==> config.mk <==
export PLATFORM = asap7
export DESIGN_NAME = rtc
export DESIGN_NICKNAME = d
export VERILOG_FILES = /design/src/rtl/rtc.sv
export SDC_FILE = /design/constraint.sdc
export NUM_CORES = 1
export LEC_CHECK = 0
export BUFFER_PORTS_ARGS = -buffer_cell BUFx2_ASAP7_75t_R
export CELL_PAD_IN_SITES_DETAIL_PLACEMENT = 0
export CELL_PAD_IN_SITES_GLOBAL_PLACEMENT = 1
export CORE_MARGIN = 2.5
export CORE_UTILIZATION = 40
export CORNER = BC
export DETAILED_ROUTE_END_ITERATION = 8
export GPL_ROUTABILITY_DRIVEN = 0
export PLACE_DENSITY_LB_ADDON = 0.1
export SLEW_MARGIN = 30
export SYNTH_ARGS = -nofsm -noshare
export SYNTH_HDL_FRONTEND = slang
export SYNTH_SLANG_ARGS = --single-unit
==> constraint.sdc <==
# times in ps, capacitances in fF
create_clock -name clk -period 1090 [get_ports clk]
set_clock_uncertainty 20 [all_clocks]
set_input_delay 109 -clock clk [delete_from_list [all_inputs] [get_ports clk]]
set_output_delay 109 -clock clk [all_outputs]
set_load 0.5 [all_outputs]
==> src/rtl/rtc.sv <==
// Real-time clock: a 62-bit ns accumulator (30 ns + 32 fraction) plus a 48-bit seconds counter.
// Latency: loads and increments appear on the outputs one clk after the cycle that causes them.
// Backpressure: none. Load strobes are single-cycle and always accepted; rst overrides every load.
//
// Ports:
//   clk, rst                              clock and synchronous active-high reset
//   time_ld_in, time_reg_ns_in/_sec_in    absolute time load
//   period_ld_in, period_in,
//   time_acc_modulo_in                    nominal increment and ns wrap point
//   adj_ld_in, adj_ld_data_in,
//   period_adj_in                         temporary increment for N cycles
//   time_reg_ns_out, time_reg_sec_out     current time
//   one_pps_out                           one-cycle pulse on each ns wrap
//   adj_busy_out                          adjustment window active
module rtc #(
    parameter logic [39:0] RST_PERIOD = 40'h08_0000_0000,
    parameter logic [37:0] RST_MODULO = 38'h3B_9ACA_0000
) (
    input  logic        clk,
    input  logic        rst,
    input  logic        time_ld_in,
    input  logic [37:0] time_reg_ns_in,
    input  logic [47:0] time_reg_sec_in,
    input  logic        period_ld_in,
    input  logic [39:0] period_in,
    input  logic [37:0] time_acc_modulo_in,
    input  logic        adj_ld_in,
    input  logic [31:0] adj_ld_data_in,
    input  logic [39:0] period_adj_in,
    output logic [37:0] time_reg_ns_out,
    output logic [47:0] time_reg_sec_out,
    output logic        one_pps_out,
    output logic        adj_busy_out
);

    logic [61:0] acc;
    logic [47:0] sec;
    logic        pps;
    logic [39:0] period_r;
    logic [37:0] modulo_r;
    logic [39:0] period_adj_r;
    logic [31:0] adj_cnt;
    logic        adj_busy_r;

    logic [39:0] inc;
    logic [62:0] sum;
    logic [62:0] modulo_ext;
    logic [62:0] diff;
    logic        wrap;
    logic [31:0] adj_cnt_nxt;

    always_comb begin
        inc        = (adj_cnt != 32'd0) ? period_adj_r : period_r;
        // One extra bit so a huge modulo cannot make the sum overflow silently.
        sum        = {1'b0, acc} + {23'd0, inc};
        modulo_ext = {1'b0, modulo_r, 24'd0};
        diff       = sum - modulo_ext;
        // A single subtraction even if acc was already past a freshly lowered modulo.
        wrap       = (sum >= modulo_ext);

        adj_cnt_nxt = adj_cnt;
        if (adj_ld_in) begin
            adj_cnt_nxt = adj_ld_data_in;
        end else if (adj_cnt != 32'd0) begin
            adj_cnt_nxt = adj_cnt - 32'd1;
        end
    end

    always_ff @(posedge clk) begin
        if (rst) begin
            acc          <= '0;
            sec          <= '0;
            pps          <= 1'b0;
            period_r     <= RST_PERIOD;
            modulo_r     <= RST_MODULO;
            period_adj_r <= '0;
            adj_cnt      <= '0;
            adj_busy_r   <= 1'b0;
        end else begin
            if (time_ld_in) begin
                acc <= {time_reg_ns_in, 24'd0};
                sec <= time_reg_sec_in;
                pps <= 1'b0;
            end else if (wrap) begin
                acc <= diff[61:0];
                sec <= sec + 48'd1;
                pps <= 1'b1;
            end else begin
                acc <= sum[61:0];
                pps <= 1'b0;
            end

            // New period/modulo take effect from the cycle after the load.
            if (period_ld_in) begin
                period_r <= period_in;
                modulo_r <= time_acc_modulo_in;
            end

            if (adj_ld_in) begin
                period_adj_r <= period_adj_in;
            end

            // The window keeps counting down through time loads.
            adj_cnt    <= adj_cnt_nxt;
            adj_busy_r <= (adj_cnt_nxt != 32'd0);
        end
    end

    assign time_reg_ns_out  = acc[61:24];
    assign time_reg_sec_out = sec;
    assign one_pps_out      = pps;
    assign adj_busy_out     = adj_busy_r;

endmodule

# Yosys cells after proc, flatten, opt, wreduce, memory -nomap -nowiden
# Index checks and enable logic that the tools add are counted.
[totals]
reg_bits = 262
elab_cells = 26
[op_classes]
addsub = 4
order_cmp = 1
mux = 8
reduce_logical = 4
[ops]
columns = ["op", "count"]
rows = [
  ["$mux 62", 2],
  ["$mux 48", 2],
  ["$mux 32", 2],
  ["$reduce_bool 32->1", 2],
  ["$add 62x40->63", 1],
  ["$ge 63x62->1", 1],
  ["$sub 62x62->62", 1],
  ["$add 48x1->48 const B", 1],
  ["$mux 40", 1],
  ["$sub 32x1->32 const B", 1],
  ["$reduce_bool 2->1", 1],
  ["$reduce_or 2->1", 1],
  ["$mux 1", 1],
]

# Logic depth before layout (Yosys ltp)
# Gate-level depths: netlist of run 1.
[logic_depth]
word_depth = 6
ltp_mapped = 29
depth_no_buf = 27

# Worst setup path after synthesis of run 1
# Ideal clock, no wire load.
[synth_path]
path_type = "reg-to-reg"
from = "register adj_cnt[0]"
to = "register acc[58]"
setup_time_ps = 15.4
t_arrival_ps = 656.8
slack_ps = 397.8
stages_incl_launch_ff = 28
path_cell_list = "DFFHQNx1 -> AND5x2 -> AND3x1 -> BUFx2 -> BUFx2 -> AND5x1 -> AO21x1 -> XNOR2x2 -> AOI211x1 -> AO211x2 -> AO211x2 -> OA31x2 -> AND2x2 -> INVx1 -> FAx1 -> INVx1 -> OR4x1 -> AND5x1 -> AO221x1 -> MAJx2 -> NAND2x1 -> AO211x2 -> AO21x1 -> AO211x2 -> AO21x1 -> AOI221x1 -> NAND3x1 -> AO32x1"
[synth_between]
elab_chain_len = 6
[synth_lines]
columns = ["element", "line_no", "source"]
rows = [
  ["start, declared", "42", "logic [31:0] adj_cnt;"],
  ["start signal, assigned", "104", "adj_cnt <= adj_cnt_nxt;"],
  ["$reduce_bool 32->1 *", "53", "inc = (adj_cnt != 32'd0) ? period_adj_r : period_r;"],
  ["$mux 40 *", "53", ""],
  ["$add 62x40->63 *", "55", "sum = {1'b0, acc} + {23'd0, inc};"],
  ["$sub 62x62->62 / $ge 63x62->1 (equally long branches)", "57, 59", ""],
  ["$mux 62 *", "84", "end else if (wrap) begin"],
  ["$mux 62 *", "80", "if (time_ld_in) begin"],
  ["end signal, assigned", "81", "acc <= {time_reg_ns_in, 24'd0};"],
  ["end signal, assigned", "85", "acc <= diff[61:0];"],
  ["end signal, assigned", "89", "acc <= sum[61:0];"],
  ["end, declared", "36", "logic [61:0] acc;"],
]
# Mark *: on every way between the ends. The rest lies on a longest branch, timed or not.
# A chain may end at the register's enable or synchronous reset.

# Final worst setup path of run 1
[layout_path]
from = "register adj_cnt[25]"
to = "register sec[14] (netlist: time_reg_sec_out[14])"
[layout_between]
elab_chain_len = 5
[layout_lines]
columns = ["element", "line_no", "source"]
rows = [
  ["$reduce_bool 32->1", "53", ""],
  ["$mux 40", "53", ""],
  ["$add 62x40->63", "55", ""],
  ["$ge 63x62->1", "59", "wrap = (sum >= modulo_ext);"],
  ["$reduce_bool 2->1 (no source line)", "n/a", ""],
  ["end signal, assigned", "82", "sec <= time_reg_sec_in;"],
  ["end signal, assigned", "86", "sec <= sec + 48'd1;"],
  ["end, declared", "37", "logic [47:0] sec;"],
]
# No other way between the ends.

==> results of run 1 <==
[critical path: stages, from the launching register on]
cell and delay (ps):
DFFHQNx1 53, AND4x1 41, NAND3x1 17, OR4x2 79
BUFx3 52, AO21x1 29, XNOR2x2 27, OR4x1 34
OR4x1 30, AOI21x1 29, OAI21x1 19, AO21x1 37
OR5x1 43, OR2x2 21, INVx1 12, FAx1 46
AO21x1 29, INVx1 8, OA211x2 22, AO21x1 47
AND2x2 81, AND4x1 34, AO221x1 16
[metal layers]
| layer | global-route usage (%) | part of all wire (%) | vias up |
|---|---|---|---|
| M2 | 21.9 | 40 | 13300 |
| M3 | 19.2 | 46 | 1250 |
| M7 | 0 | 0 | - |
| M4 | 3.21 | 8.8 | 314 |
| M1 | - | - | 8978 |
| M5 | 3.41 | 5.8 | 2 |
| M6 | 0 | 0 | 2 |
[kinds of logic after synthesis]
logic type	Yosys count	share of synthesized area, %
buffers and inverters	346	6.74
AO/OA/AOI/OAI	671	27.2
adder cells (fa/ha/maj)	62	2.75
flip-flops	262	25.2
XOR/XNOR	234	12.4
AND/OR/NAND/NOR	827	25.7
[final timing paths]
check	end	start	slack, ps	cells past startpoint
worst max-delay path	time_reg_sec_out[14]$_SDFFE_PP0P_	adj_cnt[25]$_SDFF_PP0_	212	22
worst min-delay path	period_r[35]$_SDFFE_PP1P_	period_r[35]$_SDFFE_PP1P_	26	2
worst max register to register	time_reg_sec_out[14]$_SDFFE_PP0P_	adj_cnt[25]$_SDFF_PP0_	212	22
worst min register to register	period_r[35]$_SDFFE_PP1P_	period_r[35]$_SDFFE_PP1P_	26	2
[registers in the layout (all words and copies together) (netlist names)]
name	flops
acc	62
adj_busy_out	1
adj_cnt	32
modulo_r	38
one_pps_out	1
period_adj_r	40
period_r	40
time_reg_sec_out	48
[final cells by class]
cell class                      instances  area share (%)
Multi-Input combinational cell       1794            62.5
Sequential cell                       262            23.1
Timing Repair Buffer                  344            7.90
Inverter                              168            2.24
Tap cell                              253            2.23
Clock buffer                           22            1.85
Clock inverter                          6           0.207
[power breakdown]
group / leakage (nW) / switching (W) / total (W) / internal, W
Combinational: 171 / 0.000187 / 0.000399 / 0.000212
Sequential: 41.8 / 0.0000357 / 0.000428 / 0.000392
Clock: 6.64 / 0.000146 / 0.000309 / 0.000163
[Yosys cell counts, drive strengths merged]
| cell type | n |
|---|---|
| NOR2 | 81 |
| AO21 | 170 |
| OR4 | 72 |
| XOR2 | 52 |
| OA22 | 2 |
| AO211 | 33 |
| AO221 | 18 |
| OR5 | 16 |
| DFFHQN | 262 |
| AO31 | 5 |
| OR3 | 66 |
| BUF | 178 |
| OR2 | 75 |
| OA221 | 3 |
| FA | 3 |
| AO22 | 34 |
| AO33 | 1 |
| AOI22 | 9 |
| INV | 168 |
| XNOR2 | 182 |
| AND3 | 74 |
| AND2 | 111 |
| AND4 | 38 |
| AND5 | 55 |
| OA31 | 28 |
| MAJ | 59 |
| AOI21 | 44 |
| AOI211 | 15 |
| AO222 | 2 |
| OAI21 | 35 |
| AOI221 | 4 |
| NOR3 | 11 |
| NAND2 | 213 |
| NAND3 | 15 |
| AO32 | 45 |
| OA21 | 81 |
| OA211 | 142 |
[metrics by stage]
stage	cells	instance area, um2	power, W	setup slack, ps	utilization [%]
2_1_floorplan	2402	303	0.000770	398	-
6_report	2849	331	0.00114	212	44.1
4_1_cts	2845	330	0.00114	220	44.0
5_1_grt	2849	331	0.00117	184	44.1
3_5_place_dp	2817	323	0.000834	224	43.1
3_3_place_gp	2815	322	0.000832	231	43.0
==> out/qor.txt, run 1 <==
# IOs: 329
area grow syn2layout: 9.02%
buffer depth of the longest clock path: 3
Die W: 32.5 um
# diodes: 0
M2 wire length: 3.62 mm
FF+latch area: 76.4 um2
Total Wirelength: 9.14 mm
GRT Resource Usage Total: 9.81%
Synth area leader: DFFHQNx1
CTS tree: built
setup_tns: 0 ps
max-cap check violation count: 0
final setup vio count: 0
yosys warns: 1
leakage power total: 220 nW
outcome: finished clean
DP HPWL: 7.28 mm
top post-synthesis cells by area: DFFHQNx1, XNOR2x2, NAND2x1, OA211x2, AO21x1
area share of the largest cell type after synthesis: 25.2%
RSZ-0062 raised after global routing: no
layout cell share with drive strength beyond 1: 44.5%
CP Data Required Time: 1129 ps
Crit Path Class: reg -> reg
Wirelength per Cell: 3.21 um
M3 routed WL: 4.18 mm
total grt overflow: 0
synthesis-stage register bit count: 262
Clock Pin Slew Worst Setup and Hold Paths: 17 ps
number of vias in the routed layout: 23800
commonest non-fill, non-tap cell in the layout: BUFx2
Starting DRT DRC Count: 522
nets: 2831
crit end category: flop
Syn Inst Count: 2402
cell row count: 101
Final Hold Vio Count: 0
Fmax: 1.14 GHz
Slew headroom: 27.2%
Starting Density: 40.5%
Hold Slack: 25.9 ps
postcts setup bufs: 0
minimum clock period after layout: 878 ps
DRC: 0
Core Area: 750 um2
post-cts hold buffer count: 0
DIE AREA: 1060 um2
CTS-repair resized insts: 0
M4 WL: 804 um
Via-to-Cell Ratio: 8.37
root buf cell: BUFx8
largest net degree at the start of global routing: 94
Unique masters post-synth: 39
syn_area_per_cell: 0.126 um2
worst-path fanout max: 59
Antenna Violating Nets Remaining: 0
Multi-input gate area: 207 um2
Startpoint Class: flop
Max Slew Vio Count: 0
Fillers: 4014
Pre-antenna DRT Iters: 4
post-route clock period utilization: 80.5%
first-pass GRT wire length: 13.1 mm
HP Class: reg -> reg
syn nets: 2646
total CTS buffers: 17
die height: 32.5 um
Worst-Margin Slew: 233 ps
Worst EP arrival: 916 ps
CTS sink cnt: 262
Clk Latency, worst-skew pair: 72 ps
number of H-tree levels: 1
Post-Synthesis Cell Area: 303 um2
pwr dens: 3430 nW/um2
most frequent cells in the layout: BUFx2, DFFHQNx1, NAND2x1, XNOR2x2, AO21x1
register area share after synthesis: 25.2%
input/output buffers: 328
peak supply drop: 2.80 mV
vias in the first global route: 21300
Note: power is estimated with default switching activity, not from simulation.
==> inputs of run 2 (changes only) <==
==> constraint.sdc (replaced) <==
# times in ps, capacitances in fF
create_clock -name clk -period 750 [get_ports clk]
set_clock_uncertainty 20 [all_clocks]
set_input_delay 75 -clock clk [delete_from_list [all_inputs] [get_ports clk]]
set_output_delay 75 -clock clk [all_outputs]
set_load 0.5 [all_outputs]
==> run 2 against run 1 <==
Routed wire length increased by 2.0%. Clock-buffer cell count grew 8. First-iteration DRC count is 2.1% higher. Clock power up 62%. Cell count increased by 5.7%. Sequential cell count is the same. Total power is 52% higher. Setup slack worse by 190 ps. Global-route usage up 0.21 points. Final area grew 4.2%.
==> out/qor.txt, run 2 (same netlist as run 1, synthesis figures left out) <==
Total Wirelength: 9.32 mm (+2.0%)
Reg2Reg Setup Slack: 20 ps (-192 ps)
outcome: finished clean
Sw Ratio: 31.4% (-1.0 points)
total grt overflow: 0 (unchanged)
worst-path fanout max: 20 (-66%)
M4 Track Usage GR: 2.97% (-0.24 points)
HP Class: in -> reg
worst slack, placed: 16.6 ps (-208 ps)
Worst EP arrival: 767 ps (-149 ps)
Startpoint Class: flop
DIE AREA: 1060 um2 (unchanged)
sequential power share: 36.1% (-1.5 points)
Fillers: 3961 (-1.3%)
# diodes: 0 (unchanged)
total CTS buffers: 18 (+1)
Most flops, register: acc
Crit Path Class: reg -> reg
Clk Latency, worst-skew pair: 72 ps (about the same)
peak supply drop: 4.26 mV (+52%)
Starting DRT DRC Count: 533 (+2.1%)
final setup vio count: 0 (unchanged)
Clk network pwr share: 29.1% (+1.9 points)
Pre-antenna DRT Iters: 4 (unchanged)
Fmax: 1.37 GHz (+20%)
Clock Pin Slew Worst Setup and Hold Paths: 15 ps (about the same)
area grow syn2layout: 13.6%
Worst-Margin Slew: 202 ps (-31.2 ps)
GRT busiest layer: M2
Wirelength per Cell: 3.10 um (-3.5%)
root buf cell: BUFx8
Via-to-Cell Ratio: 8.10 (-3.1%)
leakage power total: 230 nW (+4.7%)
# IOs: 329 (unchanged)
Core Area: 750 um2 (unchanged)
nets: 2990 (+5.6%)
largest net degree at the start of global routing: 81 (-14%)
internal power: 0.00118 W (+54%)
commonest non-fill, non-tap cell in the layout: BUFx2
Hold Slack: 4.68 ps (-21.3 ps)
total net switching power: 0.000542 W (+47%)
max-cap check violation count: 0 (unchanged)
input/output buffers: 328 (unchanged)
Slew headroom: 37.0% (+9.8 points)
CP Data Required Time: 787 ps (-341 ps)
number of vias in the routed layout: 24400 (+2.4%)
cell row count: 101 (unchanged)
Final Hold Vio Count: 0 (unchanged)
DP HPWL: 7.43 mm (+2.0%)
number of H-tree levels: 1 (unchanged)
die height: 32.5 um (unchanged)
post-route clock period utilization: 97.3% (+17 points)
M3 usage: 19.9% (+0.67 points)
Max Slew Vio Count: 0 (unchanged)
Antenna Violating Nets Remaining: 0 (unchanged)
GRT Resource Usage Total: 10.0% (+0.21 points)
Starting Density: 40.5% (unchanged)
max reg flops: 62 (unchanged)
first-pass GRT wire length: 13.4 mm (+2.4%)
vias in the first global route: 22300 (+4.7%)
CTS sink cnt: 262 (unchanged)
crit end category: flop
routing usage on M2: 22.3% (+0.31 points)
most frequent cells in the layout: BUFx2, DFFHQNx1, NAND2x1, XNOR2x2, AO21x1
buffer depth of the longest clock path: 3 (unchanged)
Die W: 32.5 um (unchanged)
DRC: 0 (unchanged)
minimum clock period after layout: 730 ps (-148 ps)
Comb power frac: 34.8% (-0.3 points)
CTS tree: built
final setup margin: 20.2 ps (-192 ps)
pwr dens: 5000 nW/um2 (+46%)
layout cell share with drive strength beyond 1: 47.7% (+3.3 points)
==> run 2: cell count changes in the layout (fill, tap and decap cells not counted), sizes merged <==
cell	delta
INV	-5
CKINVDC	+1
BUF	+166
==> run 2: final cells by class <==
| cell class | instances | area, um2 | share of cell area [%] |
|---|---|---|---|
| sequential | 262 | 76.4 | 22.2 |
| multi-input combinational | 1794 | 207 | 60.0 |
| inverter | 168 | 7.41 | 2.15 |
| clock inverter | 2 | 0.452 | 0.131 |
| tap | 253 | 7.38 | 2.14 |
| clock buffer | 30 | 7.71 | 2.24 |
| timing repair buffer | 502 | 38.6 | 11.2 |
==> run 2: path summary, 6_finish.rpt <==
kind,start,to,cells after the start
worst max-delay path,adj_cnt[9]$_SDFF_PP0_,acc[58]$_SDFF_PP0_,27
worst max register to register,adj_cnt[9]$_SDFF_PP0_,acc[58]$_SDFF_PP0_,27
worst min-delay path,time_acc_modulo_in[16],modulo_r[16]$_SDFFE_PP0P_,2
worst min register to register,period_r[35]$_SDFFE_PP1P_,period_r[35]$_SDFFE_PP1P_,2
==> run 2: timing repair <==
action	4_1_cts	5_1_grt
setup endpoints to repair	0	14
hold endpoints to repair	136	3
hold buffers	136	3
setup buffers	0	2
resized for setup	0	1
==> run 2: power by group through the flow <==
| stage | Combinational, W | Clock [W] | Sequential (W) |
|---|---|---|---|
| after floorplan | 0.000497 | 0 | 0.000622 |
| after global placement | 0.000577 | 0 | 0.000637 |
| after detailed placement | 0.000578 | 0 | 0.000637 |
| after CTS | 0.000596 | 0.000511 | 0.000622 |
| after global routing | 0.000622 | 0.000525 | 0.000624 |
| final | 0.000599 | 0.000502 | 0.000622 |
==> run 2: metal layers <==
layer,wire length (um),up-vias,part of all wire [%]
M1,-,9298,-
M2,3660,13500,39
M3,4310,1272,46
M4,799,316,8.6
M5,558,4,6.0
M6,0,0,0
M7,0,-,0
==> run 2: per-stage QoR <==
| step | instances | setup TNS [ps] | total power (W) | cell area, um2 | utilization [%] |
|---|---|---|---|---|---|
| floorplan | 2402 | 0 | 0.00112 | 303 | - |
| global placement | 2834 | 0 | 0.00121 | 325 | 43.3 |
| detailed placement | 2834 | 0 | 0.00121 | 325 | 43.3 |
| CTS | 3002 | 0 | 0.00173 | 343 | 45.7 |
| global route | 3011 | -0.308 | 0.00177 | 344 | 46.0 |
| finish | 3011 | 0 | 0.00172 | 344 | 46.0 |
==> run 2: critical path, cell delays in order (launching register included) <==
cell	delay, ps
DFFHQNx1	50
AND5x1	39
NAND2x1	17
OR4x2	42
BUFx6f	22
AO221x1	33
FAx1	33
INVx1	9
OR2x2	17
AO22x1	27
OA221x2	33
OA211x2	25
AOI21x1	14
NAND2x1	12
FAx1	32
INVx1	11
OR4x1	23
AND5x1	16
AO221x1	26
MAJx2	24
NAND2x1	14
AO211x2	26
AO21x1	24
AO211x2	29
AO21x1	27
AOI221x1	21
NAND3x1	19
AO32x1	20
==> inputs of run 3 (changes only) <==
--- a/config.mk
+++ b/config.mk
@@ -14,6 +14,7 @@
 export DETAILED_ROUTE_END_ITERATION = 8
 export GPL_ROUTABILITY_DRIVEN = 0
 export PLACE_DENSITY_LB_ADDON = 0.1
+export RECOVER_POWER = 100
 export SLEW_MARGIN = 30
 export SYNTH_ARGS = -nofsm -noshare
 export SYNTH_HDL_FRONTEND = slang
==> run 3 against run 2 <==
Sequential share of layout area barely moved. Sequential power barely moved. Global-route usage did not move. Setup slack got worse by 5.7 ps. Total power barely moved. Critical path depth fell by 3. Die area did not move. Clock power barely moved. First-iteration DRC count rose by 4.1%. Non-clock buffer count did not move.
==> out/qor.txt, run 3 (same netlist as run 1, synthesis figures left out) <==
buffer depth of the longest clock path: 3 (unchanged)
Wirelength per Cell: 3.10 um (+0.14%)
post-layout util: 45.9% (-0.074 points)
Via-to-Cell Ratio: 8.14 (+0.38%)
peak supply drop: 4.24 mV (-0.41%)
Multi-input gate area: 207 um2 (about the same)
worst hold start: time_acc_modulo_in[16]
layout cell share with drive strength beyond 1: 47.6% (-0.11 points)
pwr dens: 5010 nW/um2 (+0.23%)
CP Data Required Time: 787 ps (about the same)
worst-path cell chain: AND3x1, AND3x1, BUFx6f, AND5x1, AO21x1, XNOR2x2, OR4x1, NOR2x1, AND5x1, OAI21x1, AO21x1, BUFx2, OR5x1, XNOR2x2, XNOR2x2, OR4x1, NOR2x1, OA211x2, AO21x1, BUFx2, BUFx6f, OAI21x1, XNOR2x2, AO22x1
Antenna Violating Nets Remaining: 0 (unchanged)
Worst-Margin Slew: 313 ps (+111 ps)
Fmax: 1.36 GHz (-0.78%)
DP HPWL: 7.43 mm (unchanged)
number of H-tree levels: 1 (unchanged)
RR Endpoint: acc[29]$_SDFF_PP0_
Clk Latency, worst-skew pair: 72 ps (about the same)
area grow syn2layout: 13.4%
DRC: 0 (unchanged)
# IOs: 329 (unchanged)
Slew headroom: 2.25% (-35 points)
FF+latch area: 76.4 um2 (unchanged)
total CTS buffers: 18 (unchanged)
root buf cell: BUFx8
Starting DRT DRC Count: 555 (+4.1%)
Final Hold Vio Count: 0 (unchanged)
Pre-antenna DRT Iters: 4 (unchanged)
die height: 32.5 um (unchanged)
largest net degree at the start of global routing: 81 (unchanged)
leakage power total: 229 nW (-0.35%)
Fillers: 3964 (+0.076%)
# diodes: 0 (unchanged)
number of vias in the routed layout: 24500 (+0.38%)
most frequent cells in the layout: BUFx2, DFFHQNx1, NAND2x1, XNOR2x2, AO21x1
GRT Resource Usage Total: 10.0% (unchanged)
Most flops, register: acc
worst setup path startpoint: adj_cnt[16]$_SDFF_PP0_
stages on the worst setup path: 24 (-11%)
worst-path fanout max: 38 (+90%)
final setup vio count: 0 (unchanged)
vias in the first global route: 22300 (unchanged)
Worst EP arrival: 772 ps (+5 ps)
Top cell by count, worst path: XNOR2x2
cell row count: 101 (unchanged)
Starting Density: 40.5% (unchanged)
max incr delay on CP: 47 ps (-3 ps)
Reg2Reg Setup Slack: 14 ps (-6 ps)
Die W: 32.5 um (unchanged)
max reg flops: 62 (unchanged)
max-cap check violation count: 0 (unchanged)
Hold Slack: 4.57 ps (-0.112 ps)
DIE AREA: 1060 um2 (unchanged)
crit path max-delay cell type: DFFHQNx1
Crit Path Class: reg -> reg
Crit path max-delay family: simple AND/OR/NAND/NOR gates
total grt overflow: 0 (unchanged)
first-pass GRT wire length: 13.4 mm (unchanged)
Clock Pin Slew Worst Setup and Hold Paths: 15 ps (about the same)
input/output buffers: 328 (unchanged)
post-route clock period utilization: 98.1% (+0.76 points)
CTS tree: built
nets: 2990 (unchanged)
CTS sink cnt: 262 (unchanged)
commonest non-fill, non-tap cell in the layout: BUFx2
crit end category: flop
minimum clock period after layout: 736 ps (+5.74 ps)
outcome: finished clean
Register-to-Register Path Depth: 24 (-11%)
worst r2r src: adj_cnt[16]$_SDFF_PP0_
Critical path destination: acc[29]$_SDFF_PP0_
HP Class: in -> reg
Max Slew Vio Count: 0 (unchanged)
buffers plus inverters on the worst setup path: 4 (+1)
Core Area: 750 um2 (unchanged)
Total Wirelength: 9.33 mm (+0.14%)
Startpoint Class: flop
## run 3: metal layers
| metal | GRT usage (%) | up-vias | wire [um] |
|---|---|---|---|
| M7 | 0 | - | 0 |
| M6 | 0 | 0 | 0 |
| M5 | 3.62 | 4 | 564 |
| M4 | 2.97 | 336 | 792 |
| M3 | 19.9 | 1266 | 4310 |
| M2 | 22.3 | 13600 | 3670 |
| M1 | - | 9298 | - |
## run 3: where the power goes
| group | internal, W | total (W) | switching, W |
|---|---|---|---|
| clock network | 0.000290 | 0.000502 | 0.000212 |
| logic | 0.000322 | 0.000600 | 0.000278 |
| registers | 0.000570 | 0.000622 | 0.0000519 |
## run 3: cell type report
cell class / count / area share, %
multi-input combinational: 1794 / 60.0
clock inverter: 2 / 0.131
inverter: 168 / 2.14
sequential: 262 / 22.2
timing repair buffer: 502 / 11.1
tap: 253 / 2.14
clock buffer: 30 / 2.24
## run 3: repair_timing
action | CTS | global route
setup buffers | 0 | 2
endpoints found under the setup margin | 0 | 14
endpoints found under the hold margin | 136 | 3
hold buffers | 136 | 3
resized for setup | 0 | 1
## run 3: worst min-delay path by stage
stage / end / slack (ps) / depth (start not counted)
2_1_floorplan: period_r[35]$_SDFFE_PP1P_ / 24 / 2
3_3_place_gp: period_r[35]$_SDFFE_PP1P_ / 25 / 2
3_5_place_dp: period_r[35]$_SDFFE_PP1P_ / 25 / 2
4_1_cts: period_adj_r[37]$_SDFFE_PP0P_ / 0.04 / 2
5_1_grt: modulo_r[16]$_SDFFE_PP0P_ / 0.3 / 2
6_report: modulo_r[16]$_SDFFE_PP0P_ / 5 / 2
## run 3: per-stage QoR
| stage | area [um2] | cells | setup slack (ps) | setup TNS (ps) | power (W) |
|---|---|---|---|---|---|
| floorplan | 303 | 2402 | 57.8 | 0 | 0.00112 |
| global placement | 325 | 2834 | 22.2 | 0 | 0.00121 |
| detailed placement | 325 | 2834 | 16.6 | 0 | 0.00121 |
| CTS | 343 | 3002 | 13.5 | 0 | 0.00173 |
| global route | 344 | 3011 | -0.00577 | -0.00577 | 0.00177 |
| finish | 344 | 3011 | 14.5 | 0 | 0.00172 |
